File: src/rtl/class_pkg.sv
// Shared constants, FSM states and counter type for the decision-tree frame loader.
package class_pkg;

  localparam int N_FEAT = 51;
  localparam int IN_W   = 8;
  localparam int BEATS  = (N_FEAT + IN_W - 1) / IN_W;
  localparam int BEAT_W = $clog2(BEATS) + 1;

  typedef enum logic [1:0] {
    COLLECT,
    DRAIN,
    EVAL,
    HOLD
  } state_t;

  typedef logic [15:0] cnt_t;

endpackage

File: src/rtl/class_frame_loader.sv
// Assembles a byte-stream feature frame into the tree's feature vector and returns
// the tree's class bit, one settle cycle later, on a valid/ready result port.
module class_frame_loader
  import class_pkg::*;
(
  input  logic              clk,
  input  logic              rst_n,
  input  logic              s_valid,
  output logic              s_ready,
  input  logic [IN_W-1:0]   s_data,
  input  logic              s_last,
  output logic [N_FEAT-1:0] feat_o,
  input  logic              cls_i,
  output logic              m_valid,
  input  logic              m_ready,
  output logic              m_class,
  output logic              err_o,
  output cnt_t              ok_cnt,
  output cnt_t              err_cnt
);

  state_t              state_q, state_d;
  logic [BEAT_W-1:0]   beat_cnt_q, beat_cnt_d;
  logic [N_FEAT-1:0]   feat_q, feat_d;
  logic                s_ready_q, s_ready_d;
  logic                m_valid_q, m_valid_d;
  logic                m_class_q, m_class_d;
  logic                err_q, err_d;
  cnt_t                ok_cnt_q, ok_cnt_d;
  cnt_t                err_cnt_q, err_cnt_d;
  logic                beat_acc;
  logic                last_slot;

  assign beat_acc  = s_valid && s_ready_q;
  assign last_slot = (beat_cnt_q == BEAT_W'(BEATS - 1));

  always_comb begin
    state_d    = state_q;
    beat_cnt_d = beat_cnt_q;
    feat_d     = feat_q;
    m_valid_d  = m_valid_q;
    m_class_d  = m_class_q;
    err_d      = 1'b0;
    ok_cnt_d   = ok_cnt_q;
    err_cnt_d  = err_cnt_q;

    unique case (state_q)
      COLLECT: begin
        if (beat_acc) begin
          // Lane k of the vector takes the beat slot k / IN_W; bits past N_FEAT fall away.
          for (int i = 0; i < N_FEAT; i++) begin
            if (int'(beat_cnt_q) == i / IN_W) begin
              feat_d[i] = s_data[i % IN_W];
            end
          end
          if (last_slot) begin
            beat_cnt_d = '0;
            if (s_last) begin
              state_d = EVAL;
            end else begin
              state_d   = DRAIN;
              err_d     = 1'b1;
              err_cnt_d = err_cnt_q + 16'd1;
            end
          end else if (s_last) begin
            beat_cnt_d = '0;
            err_d      = 1'b1;
            err_cnt_d  = err_cnt_q + 16'd1;
          end else begin
            beat_cnt_d = beat_cnt_q + BEAT_W'(1);
          end
        end
      end

      DRAIN: begin
        if (beat_acc && s_last) begin
          state_d    = COLLECT;
          beat_cnt_d = '0;
        end
      end

      EVAL: begin
        m_class_d = cls_i;
        m_valid_d = 1'b1;
        ok_cnt_d  = ok_cnt_q + 16'd1;
        state_d   = HOLD;
      end

      HOLD: begin
        if (m_ready) begin
          m_valid_d = 1'b0;
          state_d   = COLLECT;
        end
      end

      default: state_d = COLLECT;
    endcase

    // Registered from the next state so s_ready never depends on m_ready combinationally.
    s_ready_d = (state_d == COLLECT) || (state_d == DRAIN);
  end

  always_ff @(posedge clk or negedge rst_n) begin
    if (!rst_n) begin
      state_q    <= COLLECT;
      beat_cnt_q <= '0;
      feat_q     <= '0;
      s_ready_q  <= 1'b1;
      m_valid_q  <= 1'b0;
      m_class_q  <= 1'b0;
      err_q      <= 1'b0;
      ok_cnt_q   <= '0;
      err_cnt_q  <= '0;
    end else begin
      state_q    <= state_d;
      beat_cnt_q <= beat_cnt_d;
      feat_q     <= feat_d;
      s_ready_q  <= s_ready_d;
      m_valid_q  <= m_valid_d;
      m_class_q  <= m_class_d;
      err_q      <= err_d;
      ok_cnt_q   <= ok_cnt_d;
      err_cnt_q  <= err_cnt_d;
    end
  end

  assign s_ready = s_ready_q;
  assign feat_o  = feat_q;
  assign m_valid = m_valid_q;
  assign m_class = m_class_q;
  assign err_o   = err_q;
  assign ok_cnt  = ok_cnt_q;
  assign err_cnt = err_cnt_q;

endmodule
File: config.mk
export PLATFORM = ihp-sg13g2
export DESIGN_NAME = class_frame_loader
export DESIGN_NICKNAME = d
export VERILOG_FILES = /design/src/rtl/class_pkg.sv /design/src/rtl/class_frame_loader.sv
export SDC_FILE = /design/constraint.sdc
export NUM_CORES = 1
export LEC_CHECK = 0
export BUFFER_PORTS_ARGS = -buffer_cell sg13g2_buf_2
export CAP_MARGIN = 40
export CORE_MARGIN = 22
export CORE_UTILIZATION = 45
export CTS_CLUSTER_SIZE = 6
export DETAILED_ROUTE_END_ITERATION = 8
export PLACE_DENSITY_LB_ADDON = 0.15
export SLEW_MARGIN = 20
export SYNTH_ARGS = -nofsm -noshare
export SYNTH_HDL_FRONTEND = slang
export SYNTH_SLANG_ARGS = --single-unit
File: constraint.sdc
create_clock -name clk -period 1.2 [get_ports clk]
set_input_delay 0.12 -clock clk [delete_from_list [all_inputs] [get_ports clk]]
set_output_delay 0.12 -clock clk [all_outputs]
set_load 0.01 [all_outputs]
# Word-level counts from Yosys, hierarchy flattened
# Cells that the tools add are included.
dict set report word_totals {
  register_bits 93
  inputBits 14
  out_inout_bits 87
  elab_cells 73
}
dict set report classes {
  n_addsub 3
  n_eq_ne 15
  mux 21
  n_reduce_logical 19
}
# op count
set ops {}
lappend ops {{16-bit two-way mux} 3}
lappend ops {{16-bit by 1-bit adder with 16-bit output (second input constant)} 2}
lappend ops {{3-bit AND reduction} 8}
lappend ops {{4-bit two-way mux} 4}
lappend ops {{4-bit by 3-bit equality test with 1-bit output (second input constant)} 3}
lappend ops {{4-bit equality test (second input constant)} 3}
lappend ops {{2-bit two-way mux} 5}
lappend ops {{2-bit != test (second input constant)} 4}
lappend ops {{2-bit one-hot mux with 4 select lines} 1}
lappend ops {{4-bit one-hot mux with 2 select lines} 1}
lappend ops {{1-bit two-way mux} 6}
lappend ops {{2-bit nonzero test} 3}
lappend ops {{4-bit by 1-bit adder with 4-bit output (second input constant)} 1}
lappend ops {{2-bit by 1-bit equality test with 1-bit output (second input constant)} 2}
lappend ops {{2-bit equality test (second input constant)} 2}
lappend ops {{4-bit by 2-bit equality test with 1-bit output (second input constant)} 1}
lappend ops {{2-bit logical NOT} 2}
lappend ops {{4-bit logical NOT} 1}
lappend ops {{4-bit AND reduction} 1}
lappend ops {{1-bit logical AND} 2}
lappend ops {{1-bit one-hot mux with 2 select lines} 1}
lappend ops {{2-bit AND reduction} 1}
lappend ops {{1-bit logical OR} 1}

# Logic depth before layout (Yosys ltp)
# Gate-level depths: netlist of run 1.
dict set report depth {
  ltp_word 6
  depth_mapped 7
  ltp_nobuf 5
}

# Worst setup path before layout of run 1
# OpenSTA, ideal clock, no wires.
dict set report synth_path {
  path_type {register to register}
  start {reg state_q[0]}
  end {reg feat_q[0], in the netlist feat_o[0]}
  setup_time_ns 0.122
  arrival_ns 1.000
  t_required_ns 1.078
  path_slack_ns 0.078
  stages_incl_launch_ff 5
  n_path_buf 0
  synth_period_minus_slack_ns 1.122
  path_cell_list {dfrbpq_1 > nor2_2 > nand2_2 > nor4_2 > mux2_1}
}
dict set report synth_between {
  elab_chain_cells 2
}
# item line
set synth_lines {}
lappend synth_lines {{start: declaration} class_frame_loader.sv:22} ;# state_t state_q, state_d;
lappend synth_lines {{start signal: assignment} class_frame_loader.sv:115} ;# state_q <= state_d;
lappend synth_lines {{2-bit logical NOT} class_frame_loader.sv:47} ;# unique case (state_q)
lappend synth_lines {{3-bit AND reduction (no line)} n/a}
lappend synth_lines {{end signal: assignment} class_frame_loader.sv:117} ;# feat_q <= feat_d;
lappend synth_lines {{end: declaration} class_frame_loader.sv:24} ;# logic [N_FEAT-1:0] feat_q, feat_d;
# No other way between the ends.
# A chain may end at the register's enable or synchronous reset.

# Final worst setup path of run 1
dict set report layout_path {
  start {reg beat_cnt_q[0]}
  end {reg err_cnt_q[3], in the netlist err_cnt[3]}
}
dict set report layout_between {
  elab_chain_cells 3
  elab_cells_between_ends 5
  classes_between {2 x eq/ne; 1 x mux; 2 x reduce/logical}
}
# item line
set layout_lines {}
lappend layout_lines {{start: declaration} class_frame_loader.sv:23} ;# logic [BEAT_W-1:0] beat_cnt_q, beat_cnt_d;
lappend layout_lines {{start signal: assignment} class_frame_loader.sv:116} ;# beat_cnt_q <= beat_cnt_d;
lappend layout_lines {{4-bit by 3-bit equality test with 1-bit output (*)} class_frame_loader.sv:35} ;# assign last_slot = (beat_cnt_q == BEAT_W'(BEATS - 1));
lappend layout_lines {{2-bit != test (no line) or 2-bit nonzero test (tied branches)} n/a}
lappend layout_lines {{4-bit AND reduction (no line)} n/a}
lappend layout_lines {{end signal: assignment} class_frame_loader.sv:123} ;# err_cnt_q <= err_cnt_d;
lappend layout_lines {{end: declaration} class_frame_loader.sv:30} ;# cnt_t err_cnt_q, err_cnt_d;
# Mark *: on every way between the ends. The rest lies on a longest branch, timed or not.

==> out/metrics.cfg, run 1 <==
[pwr]
power_mw=10.0
power_density_nw_per_um2=1150
vdd_drop_max_mv=11.7
p_leak_nw=456

[logic_synthesis]
yosys_warnings=1
yosysMostFrequentCell=dfrbpq_1
yosysSeqAreaShare=0.647
synthTopCellsByArea=dfrbpq_1 65%, mux2_1 13%, xnor2_1 5.4%, nand2_1 1.8%, nand3_1 1.7%
synth_top_area_share=0.647
synth_area_um2=7040
avgSynthCellArea_um2=24.8
ys_ff_latch=93
ys_types=34
ys_top_cells_by_count=93 x dfrbpq_1, 52 x mux2_1, 26 x xnor2_1, 17 x nand2_1, 13 x nand3_1
yosysTopAreaCell=dfrbpq_1
syn-num-nets=298
yosys_most_used_dff=dfrbpq_1
synth_cells=284

[outcome]
status=complete, but fails checks
failed_checks=max-fanout violations

[critical_path]
crit-reg2reg-launch=beat_cnt_q[0]
path_cells=nand2b_1, or3_1, a21oi_2, buf_2, nand4_1, xnor2_1
critical_path.max_fanout=5
critical_path.endpoint_type=flop
worstPathRequired_ps=1420
cp.buffers_inverters=1
cp_num_cells=6
cp.arrival_ps=1380
slowest_delay_ps=190
worst-setup-path-type=flop to flop
rr_endpoint=err_cnt[3]
crit_family=simple AND/OR/NAND/NOR gates
cp-startpoint=beat_cnt_q[0]
rrSetupSlack_ps=40
worst_path_max_delay_cell=or3_1
critPathCapture=err_cnt[3]
start_kind=flop
reg2reg_depth=6

[timing]
fmax_mhz=863
final_max_slew_viol_count=0
drv_fanout=1
worst_slack_ps=41.5
worst_pin_slew_ps=225
hold_ws_ps=17.8
fin_crit_sh=0.965
rsz0062_at_grt=true
period_minus_slack_ps=1160
skew_ps=9.79
relSlewSlack=0.910
finalSetupTns_ps=0
hold_viol=0
setup_viol=0

[drt]
antenna_left=0
via_count=2595
metal4WireLength_um=0
initialDrtViolationCount=77
wire_per_inst_um=29.6
drc_errors=0
route.metal3.wl_um=6300
via_per_inst=5.83
wl_metal2_um=6880
wl_um=13200
dr.pass1.iters=4

[floorplanning]
design.core.area_um2=15100
die_height_um=169
io_pins=101
n_tap_cell=0
start_util=0.466
die_w_um=169
die_area_um2=28600
rows=32

[finish]
nets=458
diodes=0
drive_above_1_share=0.328
fin_util=0.579
layout.cells.non_filler=445
area_growth_pct=24.1
fin_area_um2=8730

[global_routing]
overflow=0
grt_pass1_wl_um=20200
grt_usage=0.0639
grt_antenna_before_repair=0
grt_pass1_vias=2819
grt_max_degree=17

[flow_run]
drv_cap=0

[clock_tree]
clk_path_buf_depth=2
clk_latency_ps=340
cts.sinks=93
htreeDepth=4
numCtsBuffers=17
clk_pin_slew_worst_paths_ps=40
cts_tree=built
cts-root-buf=buf_4

[placement]
place_ws_ps=2.85
dp_cells=417
hpwl_um=10100
placed_cell_area_um2=8180
place_congestion=0.526
portBuffers=100

[worst_hold_path]
min_path_cells=3
hold_class=input port to flop

[state kept, by name (all words and copies together), names as in the netlist]
signal	count
m_valid	1
ok_cnt	16
err_o	1
feat_o	51
s_ready	1
beat_cnt_q	4
m_class	1
err_cnt	16
state_q	2
[where the power goes]
part | internal (mW) | total, mW | switching, mW
Clock | 1.01 | 1.76 | 0.749
Sequential | 5.63 | 6.00 | 0.374
Combinational | 1.20 | 2.26 | 1.06
[cells in the final DEF, fill, tap and decap left out, drive strengths merged, types with 2 or more instances in the layout]
cell type,netlist,final
buf,8,161
dfrbpq,93,93
mux2,52,52
xnor2,26,26
nand2,18,18
nand3,13,13
nand4,10,10
nor2,8,8
o21ai,7,7
inv,4,7
and2,7,7
xor2,6,6
nand2b,6,6
dlygate4sd3,0,5
nor2b,4,4
a21oi,4,4
nor4,3,3
a22oi,3,3
nor3,3,3
and3,2,2
or3,2,2
and4,2,2
[tightest hold or removal path, delay by kind of cell]
family | cells | cell delay (ps)
simple gates | 1 | 70
buf+inv | 1 | 60
compound gates | 1 | 60
[worst min-delay path by stage]
stage           startpoint             to  slack, ps
2_1_floorplan       s_last  beat_cnt_q[3]        200
3_3_place_gp    ok_cnt[15]     ok_cnt[15]        270
3_5_place_dp   err_cnt[15]    err_cnt[15]        270
4_1_cts          s_data[4]     feat_o[36]          3
5_1_grt          s_data[7]     feat_o[47]          5
6_report           m_ready     state_q[1]         20
[layer usage]
layer   up-vias  global-route usage  part of all wire
Metal3        0               0.111              0.48
Metal1     1387                   -                 -
Metal4        0                   0                 0
Metal5        -                   0                 0
Metal2     1208               0.148              0.52
[cell families (layout without fill, tap and decap cells)]
group,count (synthesis),after routing,share of synthesized area
compound gates,16,16,0.0234
xor+xnor,32,32,0.0660
buf+inv,12,173,0.0180
flops,93,93,0.647
mux,52,52,0.134
simple gates,79,79,0.111
[layout make-up]
type | count | area (um^2)
flip-flops and latches | 93 | 4560
clock inverters | 3 | 16.3
clock buffers | 17 | 392
inverters | 4 | 21.8
multi-input cells | 179 | 2370
fillers | 784 | 6360
repair buffers | 149 | 1380
[what timing repair did]
action,4_1_cts,5_1_grt
endpoints found under the hold margin,5,16
setup buffers,0,3
hold buffers,2,3
setup endpoints to repair,0,19
gates resized for setup,0,7
Note: power is estimated with default switching activity, not from simulation.
==> inputs of run 2 (changes only) <==
Settings changed: RECOVER_POWER set to 50.
==> out/metrics.cfg, run 2 (synthesis results as in run 1) <==
[drt]
antenna_left=0  ; unchanged
metal4WireLength_um=22  ; +22 um
via_count=2610  ; +0.58%
route.metal3.wl_um=6300  ; about the same
wl_um=13100  ; -0.83%
wire_per_inst_um=29.4  ; -0.83%
wl_metal2_um=6750  ; -2.0%
dr.pass1.iters=4  ; unchanged
via_per_inst=5.87  ; +0.58%
initialDrtViolationCount=78  ; +1.3%
drc_errors=0  ; unchanged

[floorplanning]
io_pins=101  ; unchanged
n_tap_cell=0  ; unchanged
die_height_um=169  ; unchanged
design.core.area_um2=15100  ; unchanged
rows=32  ; unchanged
die_w_um=169  ; unchanged
die_area_um2=28600  ; unchanged
start_util=0.466  ; unchanged

[placement]
place_ws_ps=2.85  ; unchanged
hpwl_um=10100  ; unchanged
portBuffers=100  ; unchanged
place_congestion=0.526  ; unchanged

[timing]
fmax_mhz=862  ; -0.14%
worst_pin_slew_ps=225  ; +0.555 ps
hold_ws_ps=23.2  ; +5.38 ps
setup_viol=0  ; unchanged
skew_ps=9.51  ; -0.285 ps
period_minus_slack_ps=1160  ; +1.63 ps
final_max_slew_viol_count=0  ; unchanged
rsz0062_at_grt=true
drv_fanout=1  ; unchanged
relSlewSlack=0.910  ; about the same
worst_slack_ps=39.8  ; -1.63 ps
fin_crit_sh=0.967  ; +0.00136
hold_viol=0  ; unchanged

[critical_path]
slowest_delay_ps=190  ; about the same
rrSetupSlack_ps=40  ; about the same
start_kind=flop
worst_path_max_delay_cell=or3_1
critical_path.endpoint_type=flop
worstPathRequired_ps=1420  ; about the same
crit-reg2reg-launch=beat_cnt_q[0]
cp.arrival_ps=1380  ; about the same
critical_path.max_fanout=5  ; unchanged
reg2reg_depth=6  ; unchanged
path_cells=nand2b_1, or3_1, a21oi_2, buf_2, nand4_1, xnor2_1
rr_endpoint=err_cnt[3]
worst-setup-path-type=flop to flop

[pwr]
switchingPower_mw=2.17  ; -0.91%
vdd_drop_max_mv=12.1  ; +3.7%
p_leak_nw=455  ; -0.23%
power.share.clock=0.177  ; about the same
p_seq_frac=0.606  ; +0.007
pwr-share-comb=0.217  ; -0.009
p_int_mw=7.73  ; -1.4%
switching_share=0.219  ; +0.000838
power_density_nw_per_um2=1150  ; -0.25%

[finish]
mostFrequentLayoutCells=93 x dfrbpq_1, 78 x buf_1, 62 x buf_2
drive_above_1_share=0.222  ; -0.106
largest_reg_flops=51  ; unchanged
area_growth_pct=22.8
diodes=0  ; unchanged
nets=458  ; unchanged
final_common_cell=dfrbpq_1

[worst_hold_path]
hp-start=m_ready
hold_class=input port to flop
holdPathEnd=state_q[1]
min_path_cells=3  ; unchanged

[outcome]
failed_checks=max-fanout violations
status=complete, but fails checks

[global_routing]
grt_usage=0.0639  ; unchanged
grt_antenna_before_repair=0  ; unchanged
grt_max_degree=17  ; unchanged
grt_pass1_vias=2819  ; unchanged
grt_pass1_wl_um=20200  ; unchanged
overflow=0  ; unchanged

[clock_tree]
numCtsBuffers=17  ; unchanged
clk_path_buf_depth=2  ; unchanged
cts_tree=built
clk_latency_ps=330  ; about the same
clk_pin_slew_worst_paths_ps=40  ; about the same
htreeDepth=4  ; unchanged
cts-root-buf=buf_4
cts.sinks=93  ; unchanged

[flow_run]
drv_cap=0  ; unchanged

==> run 2: cell types whose count changed in the layout (fill, tap and decap cells not counted) <==
cell / before / now
buf_2: 108 / 62
buf_1: 31 / 78
buf_4: 4 / 3
==> run 2: power by group through the flow <==
stage / clock network, mW / logic, mW / registers [mW]
6_report: 1.76 / 2.15 / 6.00
5_1_grt: 1.92 / 2.38 / 6.09
4_1_cts: 1.81 / 2.29 / 6.02
3_5_place_dp: 0 / 2.27 / 6.06
3_3_place_gp: 0 / 2.23 / 6.06
2_1_floorplan: 0 / 0.982 / 6.20
==> run 2: worst max path at each step <==
stage                  start    endpoint  slack, ps
3_5_place_dp         s_valid  feat_o[13]          3
6_report       beat_cnt_q[0]  err_cnt[3]         40
2_1_floorplan     state_q[0]   feat_o[0]         80
3_3_place_gp         s_valid   feat_o[1]         50
4_1_cts           state_q[1]  ok_cnt[15]          2
5_1_grt            ok_cnt[3]  ok_cnt[15]        -20
==> run 2: through the flow <==
stage,power [mW],utilization,cell area [um^2],TNS [ps],cells
6_report,9.90,0.573,8640,0,445
5_1_grt,10.4,0.573,8640,-35.2,445
4_1_cts,10.1,0.571,8620,0,439
3_5_place_dp,8.33,0.542,8180,0,417
3_3_place_gp,8.29,0.542,8180,0,417
2_1_floorplan,7.18,-,7040,0,284
==> run 2: final cells by class <==
type | instances | area [um^2]
Inverter | 4 | 21.8
Fill cell | 807 | 6450
Timing Repair Buffer | 149 | 1290
Sequential cell | 93 | 4560
Clock inverter | 3 | 16.3
Multi-Input combinational cell | 179 | 2370
Clock buffer | 17 | 392
==> run 2: worst max-delay path: cells and delay by family, from the launching register on <==
kind	cells	cell delay, ps
AO/OA/AOI/OAI	1	140
AND/OR/NAND/NOR	3	470
flip-flops	1	180
XOR/XNOR	1	120
buffers and inverters	1	140
==> run 2: per-layer routing <==
metal	GRT usage	part of all wire
Metal2	0.148	0.52
Metal3	0.111	0.48
Metal4	0	0.0017
Metal5	0	0
==> run 2: what timing repair did <==
item	CTS	global route
hold buffers	2	3
resized for setup	0	7
setup buffers	0	3
hold endpoints to repair	5	16
endpoints found under the setup margin	0	19
==> inputs of run 3 (changes only) <==
Settings changed: GPL_TIMING_DRIVEN set to 0.
Clock period 1.2 ns to 1.4 ns, I/O delays scaled along.
==> out/metrics.cfg, run 3 (synthesis results as in run 1) <==
[timing]
skew_ps=2.46  ; -7.05 ps
setup_viol=0  ; unchanged
final_max_slew_viol_count=0  ; unchanged
worst_slack_ps=53.0  ; +13.2 ps
rsz0062_at_grt=true
worst_pin_slew_ps=279  ; +53.7 ps
fin_crit_sh=0.962  ; -0.00468
period_minus_slack_ps=1350  ; +187 ps
relSlewSlack=0.889  ; -0.0214
fmax_mhz=742  ; -14%
drv_fanout=1  ; unchanged
hold_viol=0  ; unchanged

[finish]
final_common_cell=dfrbpq_1
fin_util=0.570  ; -0.00276
nets=450  ; -1.7%
seqCellArea_um2=4560  ; unchanged
fillers=816  ; +1.1%
area_growth_pct=22.2
diodes=0  ; unchanged
drive_above_1_share=0.238  ; +0.0155
mostFrequentLayoutCells=93 x dfrbpq_1, 66 x buf_1, 63 x buf_2
multi_input_area_um2=2360  ; -0.38%
largest_reg_flops=51  ; unchanged

[floorplanning]
die_area_um2=28600  ; unchanged
design.core.area_um2=15100  ; unchanged
n_tap_cell=0  ; unchanged
die_w_um=169  ; unchanged
start_util=0.466  ; unchanged
rows=32  ; unchanged
io_pins=101  ; unchanged
die_height_um=169  ; unchanged

[critical_path]
crit-reg2reg-launch=beat_cnt_q[0]
worst-setup-path-type=flop to flop
rr_endpoint=err_cnt[8]
critical_path.endpoint_type=flop
reg2reg_depth=9  ; +3
start_kind=flop
worstPathRequired_ps=1610  ; +190 ps
cp.arrival_ps=1560  ; +180 ps
rrSetupSlack_ps=50  ; about the same
critical_path.max_fanout=8  ; +3

[global_routing]
grt_usage=0.0634  ; -0.000483
grt_pass1_vias=2871  ; +1.8%
gr-usage-metal4=0  ; unchanged
metal2_usage=0.152  ; +0.00332
metal3_usage=0.107  ; -0.00426
grt_max_degree=17  ; unchanged
overflow=0  ; unchanged
grt_antenna_before_repair=0  ; unchanged
grt.busiest_layer=Metal2
grt_pass1_wl_um=20000  ; -1.1%

[drt]
wl_um=13200  ; +0.63%
via_per_inst=5.88  ; +0.31%
antenna_left=0  ; unchanged
dr.pass1.iters=4  ; unchanged
wire_per_inst_um=30.1  ; +2.5%
via_count=2571  ; -1.5%
drc_errors=0  ; unchanged
initialDrtViolationCount=94  ; +21%

[worst_hold_path]
hp-start=m_ready
min_path_cells=3  ; unchanged
hold_class=input port to flop
holdPathEnd=s_ready

[flow_run]
drv_cap=0  ; unchanged

[clock_tree]
clk_latency_ps=330  ; about the same
clk_path_buf_depth=2  ; unchanged
clk_pin_slew_worst_paths_ps=40  ; about the same
htreeDepth=4  ; unchanged
cts_tree=built
cts.sinks=93  ; unchanged
cts-root-buf=buf_4
numCtsBuffers=17  ; unchanged

[placement]
portBuffers=100  ; unchanged
place_ws_ps=-224  ; -227 ps
place_congestion=0.525  ; -0.15%
hpwl_um=9870  ; -2.5%

[outcome]
failed_checks=max-fanout violations
status=complete, but fails checks

[pwr]
vdd_drop_max_mv=10.5  ; -13%
p_leak_nw=455  ; about the same
power_density_nw_per_um2=989  ; -14%
power_mw=8.51  ; -14%

[run 3: cell types whose count changed in the layout (fill, tap and decap cells not counted), sizes merged]
cell	change
buf	-4
dlygate4sd3	-4
[run 3: routing by layer]
layer   vias up  share of wire  routed length, um
Metal1     1369              -                  -
Metal2     1196           0.53               6980
Metal3        6           0.47               6150
Metal4        0         0.0020                 26
Metal5        -              0                  0
[run 3: repair_timing]
action / 4_1_cts / 5_1_grt
hold buffers: 1 / 0
gates cloned: 0 / 0
endpoints found under the hold margin: 1 / 0
gates resized for setup: 3 / 5
setup endpoints to repair: 32 / 11
setup buffers: 7 / 4
pin swaps: 4 / 2
[run 3: area by class of cell]
| type | count | area share |
|---|---|---|
| repair buffers | 133 | 0.134 |
| multi-input cells | 179 | 0.275 |
| flip-flops and latches | 93 | 0.530 |
| clock inverters | 3 | 0.00190 |
| clock buffers | 17 | 0.0456 |
| plain buffers | 8 | 0.0122 |
| inverters | 4 | 0.00253 |
[run 3: worst max-delay path: stages (launching register included)]
cell,delay [ps]
dfrbpq_1,170
buf_4,70
buf_2,100
nand2b_2,140
or3_1,170
a21oi_2,120
buf_8,100
buf_4,110
nand4_1,120
xnor2_1,120
[run 3: stage by stage]
step           hold WS, ps  area [um^2]  setup TNS, ps  cells
2_1_floorplan          221         7040              0    284
3_3_place_gp           269         7950         -12640    384
3_5_place_dp           272         8100          -3330    405
4_1_cts               23.3         8620          -10.9    433
5_1_grt               9.05         8600          -12.4    437
6_report              34.4         8600              0    437
[run 3: worst max-delay path by stage]
stage	startpoint	to	slack, ps
floorplan	state_q[0]	feat_o[0]	280
global placement	rst_n	feat_o[36]	-150
detailed placement	beat_cnt_q[2]	err_cnt[8]	-220
CTS	beat_cnt_q[0]	err_cnt[8]	-10
global route	beat_cnt_q[0]	err_cnt[8]	-10
finish	beat_cnt_q[0]	err_cnt[8]	50
[run 3: power breakdown]
group	total [mW]	switching (mW)	internal, mW
registers	5.18	0.357	4.83
clock network	1.51	0.641	0.867
logic	1.82	0.859	0.957
total	8.51	1.86	6.65
